==> config.mk <==
export PLATFORM = ihp-sg13g2
export DESIGN_NAME = fetch_unit_flat
export DESIGN_NICKNAME = d
export VERILOG_FILES = /design/src/rtl/fetch_unit_if.sv /design/src/rtl/fetch_unit.sv /design/src/flat_wrapper.sv
export SDC_FILE = /design/constraint.sdc
export NUM_CORES = 1
export LEC_CHECK = 0
export BUFFER_PORTS_ARGS = -buffer_cell sg13g2_buf_2
export CORE_MARGIN = 25
export CORE_UTILIZATION = 40
export CTS_BUF_LIST = sg13g2_buf_4 sg13g2_buf_8 sg13g2_buf_16
export CTS_CLUSTER_SIZE = 4
export DETAILED_ROUTE_END_ITERATION = 6
export GPL_ROUTABILITY_DRIVEN = 0
export PLACE_DENSITY = 0.65
export SETUP_SLACK_MARGIN = 0.4
export SLEW_MARGIN = 10
export SYNTH_ARGS = -nofsm -noshare
export SYNTH_HDL_FRONTEND = slang
export SYNTH_SLANG_ARGS = --single-unit
==> constraint.sdc <==
create_clock -name clk -period 3.5 [get_ports clk]
set_input_delay 0.35 -clock clk [delete_from_list [all_inputs] [get_ports clk]]
set_output_delay 0.35 -clock clk [all_outputs]
set_load 0.01 [all_outputs]
==> src/rtl/fetch_unit_if.sv <==
// Fetch-stage bus: instruction memory request/response, branch redirect
// and the valid/ready instruction output toward decode.
interface fetch_unit_if #(
  parameter int WIDTH = 32
);
  logic             imem_req;
  logic [WIDTH-1:0] imem_addr;
  logic [WIDTH-1:0] imem_rdata;
  logic             redirect_valid;
  logic [WIDTH-1:0] redirect_pc;
  logic             out_valid;
  logic             out_ready;
  logic [WIDTH-1:0] out_instr;
  logic [WIDTH-1:0] out_pc;

  // fetch unit side
  modport master (
    output imem_req, imem_addr, out_valid, out_instr, out_pc,
    input  imem_rdata, redirect_valid, redirect_pc, out_ready
  );

  // environment side: imem, branch unit and decode
  modport slave (
    input  imem_req, imem_addr, out_valid, out_instr, out_pc,
    output imem_rdata, redirect_valid, redirect_pc, out_ready
  );
endinterface

==> src/rtl/fetch_unit.sv <==
// Instruction fetch stage: owns the PC, issues one-word reads to a
// synchronous-read imem, buffers {instr, pc} in a 2-entry FIFO and hands
// them downstream over valid/ready. Redirects flush buffered and
// in-flight fetches.
module fetch_unit #(
  parameter int               WIDTH    = 32,
  parameter int               SIZE     = 23,
  parameter logic [WIDTH-1:0] RESET_PC = '0
) (
  input  logic         clk,
  input  logic         reset,
  fetch_unit_if.master bus
);

  // imem only decodes SIZE word-address bits above the byte offset
  if (SIZE < 1 || SIZE + 2 > WIDTH) begin : g_size_check
    $error("fetch_unit: SIZE must leave room for the byte offset within WIDTH");
  end

  localparam logic [WIDTH-1:0] ALIGN_MASK = ~(WIDTH'(3));

  logic [WIDTH-1:0] pc_q;
  logic [WIDTH-1:0] inflight_pc_q;
  logic             inflight_q;
  logic             squash_q;

  logic [WIDTH-1:0] fifo_instr_q [2];
  logic [WIDTH-1:0] fifo_pc_q    [2];
  logic             rd_ptr_q;
  logic             wr_ptr_q;
  logic [1:0]       count_q;

  logic             out_valid;
  logic             pop;
  logic             push;
  logic             issue;
  logic [2:0]       credit;
  logic [WIDTH-1:0] redirect_target;

  // Handshake, credit check and output muxing
  always_comb begin
    out_valid       = (count_q != 2'd0);
    pop             = out_valid & bus.out_ready;
    // pop implies count_q >= 1, so this never underflows
    credit          = {1'b0, count_q} + {2'b00, inflight_q} - {2'b00, pop};
    // held off while reset is asserted so imem_req reads 0 in reset
    issue           = reset & ~bus.redirect_valid & (credit < 3'd2);
    // a redirect flushes the FIFO, so a response landing in that cycle is dropped too
    push            = inflight_q & ~squash_q & ~bus.redirect_valid;
    redirect_target = bus.redirect_pc & ALIGN_MASK;

    bus.out_valid   = out_valid;
    bus.out_instr   = out_valid ? fifo_instr_q[rd_ptr_q] : '0;
    bus.out_pc      = out_valid ? fifo_pc_q[rd_ptr_q] : '0;
    bus.imem_req    = issue;
    bus.imem_addr   = pc_q;
  end

  // PC, in-flight tracking and squash of stale responses
  always_ff @(posedge clk or negedge reset) begin
    if (!reset) begin
      pc_q          <= RESET_PC;
      inflight_q    <= 1'b0;
      inflight_pc_q <= '0;
      squash_q      <= 1'b0;
    end else if (bus.redirect_valid) begin
      pc_q       <= redirect_target;
      inflight_q <= 1'b0;
      squash_q   <= inflight_q;
    end else begin
      squash_q   <= 1'b0;
      inflight_q <= issue;
      if (issue) begin
        pc_q          <= pc_q + WIDTH'(4);
        inflight_pc_q <= pc_q;
      end
    end
  end

  // Two-entry {instr, pc} FIFO; push and pop may coincide
  always_ff @(posedge clk or negedge reset) begin
    if (!reset) begin
      for (int i = 0; i < 2; i++) begin
        fifo_instr_q[i] <= '0;
        fifo_pc_q[i]    <= '0;
      end
      rd_ptr_q <= 1'b0;
      wr_ptr_q <= 1'b0;
      count_q  <= 2'd0;
    end else if (bus.redirect_valid) begin
      rd_ptr_q <= 1'b0;
      wr_ptr_q <= 1'b0;
      count_q  <= 2'd0;
    end else begin
      if (push) begin
        fifo_instr_q[wr_ptr_q] <= bus.imem_rdata;
        fifo_pc_q[wr_ptr_q]    <= inflight_pc_q;
        wr_ptr_q               <= ~wr_ptr_q;
      end
      if (pop) begin
        rd_ptr_q <= ~rd_ptr_q;
      end
      count_q <= count_q + 2'(push) - 2'(pop);
    end
  end

endmodule

==> src/flat_wrapper.sv <==
// flat-port wrapper written by rule: the top's interface ports become plain ports
module fetch_unit_flat 
#(
  parameter int               WIDTH    = 32,
  parameter int               SIZE     = 23,
  parameter logic [WIDTH-1:0] RESET_PC = '0
)
  (clk, reset, bus_imem_req, bus_imem_addr, bus_out_valid, bus_out_instr, bus_out_pc, bus_imem_rdata, bus_redirect_valid, bus_redirect_pc, bus_out_ready);
  fetch_unit_if #(.WIDTH(WIDTH)) bus_i ();
  input  logic clk;
  input  logic reset;
  output wire logic [$bits(bus_i.imem_req)-1:0] bus_imem_req;
  output wire logic [$bits(bus_i.imem_addr)-1:0] bus_imem_addr;
  output wire logic [$bits(bus_i.out_valid)-1:0] bus_out_valid;
  output wire logic [$bits(bus_i.out_instr)-1:0] bus_out_instr;
  output wire logic [$bits(bus_i.out_pc)-1:0] bus_out_pc;
  input wire logic [$bits(bus_i.imem_rdata)-1:0] bus_imem_rdata;
  input wire logic [$bits(bus_i.redirect_valid)-1:0] bus_redirect_valid;
  input wire logic [$bits(bus_i.redirect_pc)-1:0] bus_redirect_pc;
  input wire logic [$bits(bus_i.out_ready)-1:0] bus_out_ready;
  assign bus_imem_req = bus_i.imem_req;
  assign bus_imem_addr = bus_i.imem_addr;
  assign bus_out_valid = bus_i.out_valid;
  assign bus_out_instr = bus_i.out_instr;
  assign bus_out_pc = bus_i.out_pc;
  assign bus_i.imem_rdata = bus_imem_rdata;
  assign bus_i.redirect_valid = bus_redirect_valid;
  assign bus_i.redirect_pc = bus_redirect_pc;
  assign bus_i.out_ready = bus_out_ready;
  fetch_unit #(.WIDTH(WIDTH), .SIZE(SIZE), .RESET_PC(RESET_PC)) u_core (.clk(clk), .reset(reset), .bus(bus_i));
endmodule
Word-level counts from Yosys, hierarchy flattened

Cells that the tools add are included.

Mux-type cells: 21
$mul: 0
Equal/unequal tests: 0
Bitwise gates (word level): 11
Add/subtract/negate cells: 5
Shift-type cells: 0
Reduce and logical (&&, ||, !) cells: 7
Div/mod/pow operators: 0
Order comparisons: 4

Operators with widths:

| operator                | number |
|---|---|
| $mux W32                | 11 |
| $bwmux W64              | 2 |
| $add A32 B3 Y32 const B | 1 |
| $demux W32 S1           | 1 |
| $reduce_bool A2 Y1      | 4 |
| $mux W1                 | 6 |
| $and A1 B1 Y1           | 5 |
| $ge A2 B2 Y1 const B    | 2 |
| $not A1 Y1              | 4 |
| $not A1 Y2              | 2 |
| $reduce_and A2 Y1       | 2 |
| $add A2 B1 Y3           | 1 |
| $lt A3 B2 Y1 const B    | 1 |
| $sub A3 B1 Y3           | 1 |
| $add A2 B1 Y2           | 1 |
| $lt A2 B1 Y1 const B    | 1 |
| $mux W2                 | 1 |
| $sub A2 B1 Y2           | 1 |
| $logic_and A1 B1 Y1     | 1 |

Latch bits: 0
Bits in registers: 198
Memory bits (writable): 0
Logic and storage cells: 59
Bits in read-only memories: 0
Bits of input ports: 68
Memories: 0

Depth between registers and ports, before layout

Depth after elaboration: 7
Gate-level depth with buffers: 8
Gate-level depth less buffers: 5

Worst setup path after synthesis

OpenSTA, ideal clock, no wires.

Path type: in2out
Start: in reset
End: out bus_imem_req
Path buffers: 2
Arrival: 821 ps
Path slack: 2329 ps
Stages: 5
Cell sequence: and2_1 -> a22oi_1 -> buf_2 -> nor2_2 -> buf_8

Word-level cells in the longest chain between the ends: 2

RTL lines:

| item                        | RTL line           | source |
|---|---|---|
| from (decl)                 | flat_wrapper.sv:11 | `input logic reset;` |
| $and A1 B1 Y1 (2 in series) | fetch_unit.sv:47   | `issue = reset & ~bus.redirect_valid & (credit < 3'd2);` |
| to (decl)                   | flat_wrapper.sv:12 | `output wire logic [$bits(bus_i.imem_req)-1:0] bus_imem_req;` |

Every way passes these cells.

Worst setup path after layout

Start: reg u_core.count_q[0]
End: out bus_out_instr[0]

Word-level cells in the longest chain between the ends: 2

RTL lines:

| item                   | RTL line           | source |
|---|---|---|
| from (decl)            | fetch_unit.sv:31   | `logic [1:0] count_q;` |
| from (signal assigned) | fetch_unit.sv:103  | `count_q <= count_q + 2'(push) - 2'(pop);` |
| $reduce_bool A2 Y1     | fetch_unit.sv:42   | `out_valid = (count_q != 2'd0);` |
| $mux W32               | fetch_unit.sv:53   | `bus.out_instr = out_valid ? fifo_instr_q[rd_ptr_q] : '0;` |
| to (decl)              | flat_wrapper.sv:15 | `output wire logic [$bits(bus_i.out_instr)-1:0] bus_out_instr;` |

Every way passes these cells.

==> results.cfg <==
[sta]
skew_ps = 4.98
fin_crit_ps = 2180
setup_viol = 0
final_hold_viol_count = 0
fin_crit_sh_pct = 62.2
drv_slew = 0
slew_headroom_pct = 73.8
rsz0062_at_grt = false
fanout_violations = 1
tightestPinTransition_ps = 657
max_freq_ghz = 0.460
setup_tns_ps = 0

[floorplan]
chipWidth_um = 252
die_area_sq_um = 63400
start_util_pct = 41.2
io-pin-count = 166
taps = 0
die_h_um = 252
rows = 52
coreArea_sq_um = 39500

[cells_and_area]
area_delta_synth_final_pct = 18.5
finalNetCount = 1088
fin_cells = 1020
fill_cells = 2227
drive_gt1_share_pct = 22.1
diodes = 0

[hold_path]
hold_class = primary input to flop

[clock_tree]
clk_path_buf_depth = 3
clk_latency_ps = 370
cts_tree = built
cts.sinks = 190
numCtsBuffers = 49
clk_pin_slew_ps = 30
cts_resized = 0
root_buffer = buf_8
post-cts-setup-buffers = 0
postCtsHoldBufs = 0
htree_levels = 5

[critical_path]
cpMaxStageDelayCell = nor2_1
cp-start-kind = flop
worst_setup_path_end_kind = primary output
slowest_delay_ps = 230
cp.buffers_inverters = 5
critPathTopFamily = buffers and inverters
path_class = flop to primary output
critical_path.max_fanout = 8
cp.arrival_ps = 1830
critical_path.most_common_cell = buf_1
crit_chain = nor2_1 -> buf_1 -> buf_1 -> buf_1 -> buf_1 -> a21oi_1 -> buf_2
crit_required_ps = 3150

[yosys]
synthCells = 774
syn-mean-instance-area_sq_um = 21.0
synthesis.area_sq_um = 16300
synth_comb_area_leader = multiplexers
yosys.area.top_type = dfrbpq_1
synth.most_common_cell = dfrbpq_1
ys.flop_type = dfrbpq_1
muxShareOfSynthArea_pct = 17.6
synth_top_area_share_pct = 57.2
ys_ff_latch = 190
yosys_warnings = 1
synth-compound-area-share_pct = 5.31
synthXorXnorAreaFrac_pct = 2.94
yosysSeqAreaShare_pct = 57.2
synth_common_cells = dfrbpq_1, mux2_1, nand2_1
yosys-top-cells-area = dfrbpq_1, mux2_1, nand2_1, a21oi_1, nand2b_1
synth-simple-area-share_pct = 12.4
synth.distinct_cells = 30

[power_and_ir_drop]
power_frac_comb_pct = 11.2
switchingPower_mw = 1.18
power_per_cell_area_nw_per_um2 = 352
p_int_mw = 5.60
p_sw_share_pct = 17.4
p_leak_nw = 1390
seq_power_share_pct = 59.2
vdd_drop_max_mv = 6.43
power.share.clock_pct = 29.6

[grt]
grt_max_degree = 17
grt_pass1_wl_um = 45200
overflow = 0
grt_pass1_vias = 6466
antenna_found_initial = 0
track_usage_pct = 6.24

[detailed_routing]
vias_per_cell = 5.69
drt_iter0_markers = 249
wl_um = 29800
vias = 5804
avgRoutedWirePerCell_um = 29.2
drt_pass1_iterations = 4
ant_nets = 0
drc = 0

[placed_design]
placed_cells = 969
place_hpwl_um = 23500
port_buffers = 159

[outcome]
status = finished, violations left
violations = fanout limit

[run]
cap_violations = 0
## worst paths after layout
| kind | depth (start not counted) | end | from | slack [ps] |
|---|---|---|---|---|
| min in group asynchronous | 2 | u_core.fifo_instr_q[22]$_DFFE_PN0P_ | reset | 390 |
| worst min register to register | 1 | u_core.squash_q$_DFF_PN0_ | u_core.inflight_q$_DFF_PN0_ | 310 |
| worst max register to register | 5 | u_core.fifo_pc_q[59]$_DFFE_PN0P_ | u_core.inflight_q$_DFF_PN0_ | 1760 |
| max in group asynchronous | 7 | u_core.inflight_pc_q[8]$_DFFE_PN0P_ | reset | 1890 |
| worst max-delay path | 7 | bus_out_instr[0] | u_core.count_q[0]$_DFF_PN0_ | 1320 |
| worst min-delay path | 2 | u_core.rd_ptr_q$_DFFE_PN0P_ | bus_redirect_valid | 140 |
## routing by layer
layer / part of all wire (%) / GRT usage, % / wire length, um
Metal4: 0.46 / 0 / 136
Metal5: 0 / 0 / 0
Metal2: 52 / 14.4 / 15500
Metal3: 48 / 10.9 / 14200
## state kept, by name, summed over array words and instances (netlist names)
signal / cells
u_core.bus.imem_addr: 30
u_core.count_q: 2
u_core.fifo_instr_q: 64
u_core.fifo_pc_q: 60
u_core.inflight_pc_q: 30
u_core.inflight_q: 1
u_core.rd_ptr_q: 1
u_core.squash_q: 1
u_core.wr_ptr_q: 1
## through the flow
stage          area (sq um)  worst slack (ps)  hold slack [ps]  utilization [%]  power (mW)
4_1_cts               19300              1230              120             48.8        6.85
2_1_floorplan         16300              2330              286                -        4.52
5_1_grt               19300              1110              116             48.8        7.06
3_3_place_gp          17800              1250              302             44.9        4.79
3_5_place_dp          17800              1250              301             44.9        4.82
6_report              19300              1320              144             48.8        6.78
## worst reg2reg max path, stage by stage, from the launching register on
cell,delay [ps]
dfrbpq_1,210
nand2b_1,120
nor3_1,530
buf_2,300
buf_1,250
mux2_1,210
## final cells by class
type | instances | area [sq um] | share of cell area [%]
inverter | 12 | 65.3 | 0.339
tie | 4 | 29.0 | 0.151
clock buffer | 49 | 1500 | 7.80
timing repair buffer | 253 | 2130 | 11.0
clock inverter | 2 | 10.9 | 0.0565
multi-input combinational | 510 | 6230 | 32.3
sequential | 190 | 9310 | 48.3
## power groups by stage
stage / Sequential (mW) / Combinational (mW) / Clock (mW)
6_report: 4.02 / 0.757 / 2.01
5_1_grt: 4.08 / 0.847 / 2.14
4_1_cts: 4.03 / 0.771 / 2.04
3_5_place_dp: 4.06 / 0.763 / 0
3_3_place_gp: 4.04 / 0.752 / 0
2_1_floorplan: 3.97 / 0.555 / 0
## cells by family (layout without fill, tap and decap cells)
family / Yosys count / after routing
simple gates: 224 / 224
other cells: 1 / 4
mux: 158 / 158
xor+xnor: 33 / 33
buf+inv: 73 / 316
compound gates: 95 / 95
flops: 190 / 190
## cells in the final DEF (no fill, tap or decap)
master and count:
nand3_1 5, dfrbpq_1 190, nand2_1 99, a21oi_1 66
nor3_1 8, nor4_2 8, and4_1 3, tielo 4
and3_1 2, nand4_1 4, nor2_2 1, o21ai_1 28
nand2b_1 63, nor2b_1 3, nor2_1 10, and2_1 7
buf_16 16, buf_1 93, buf_8 33, buf_2 160
nor4_1 5, nor3_2 5, a22oi_1 1, mux2_2 1
mux2_1 157, xor2_1 5, and4_2 1, inv_1 14
xnor2_1 28
No activity file was read; power rests on OpenSTA's default activity.
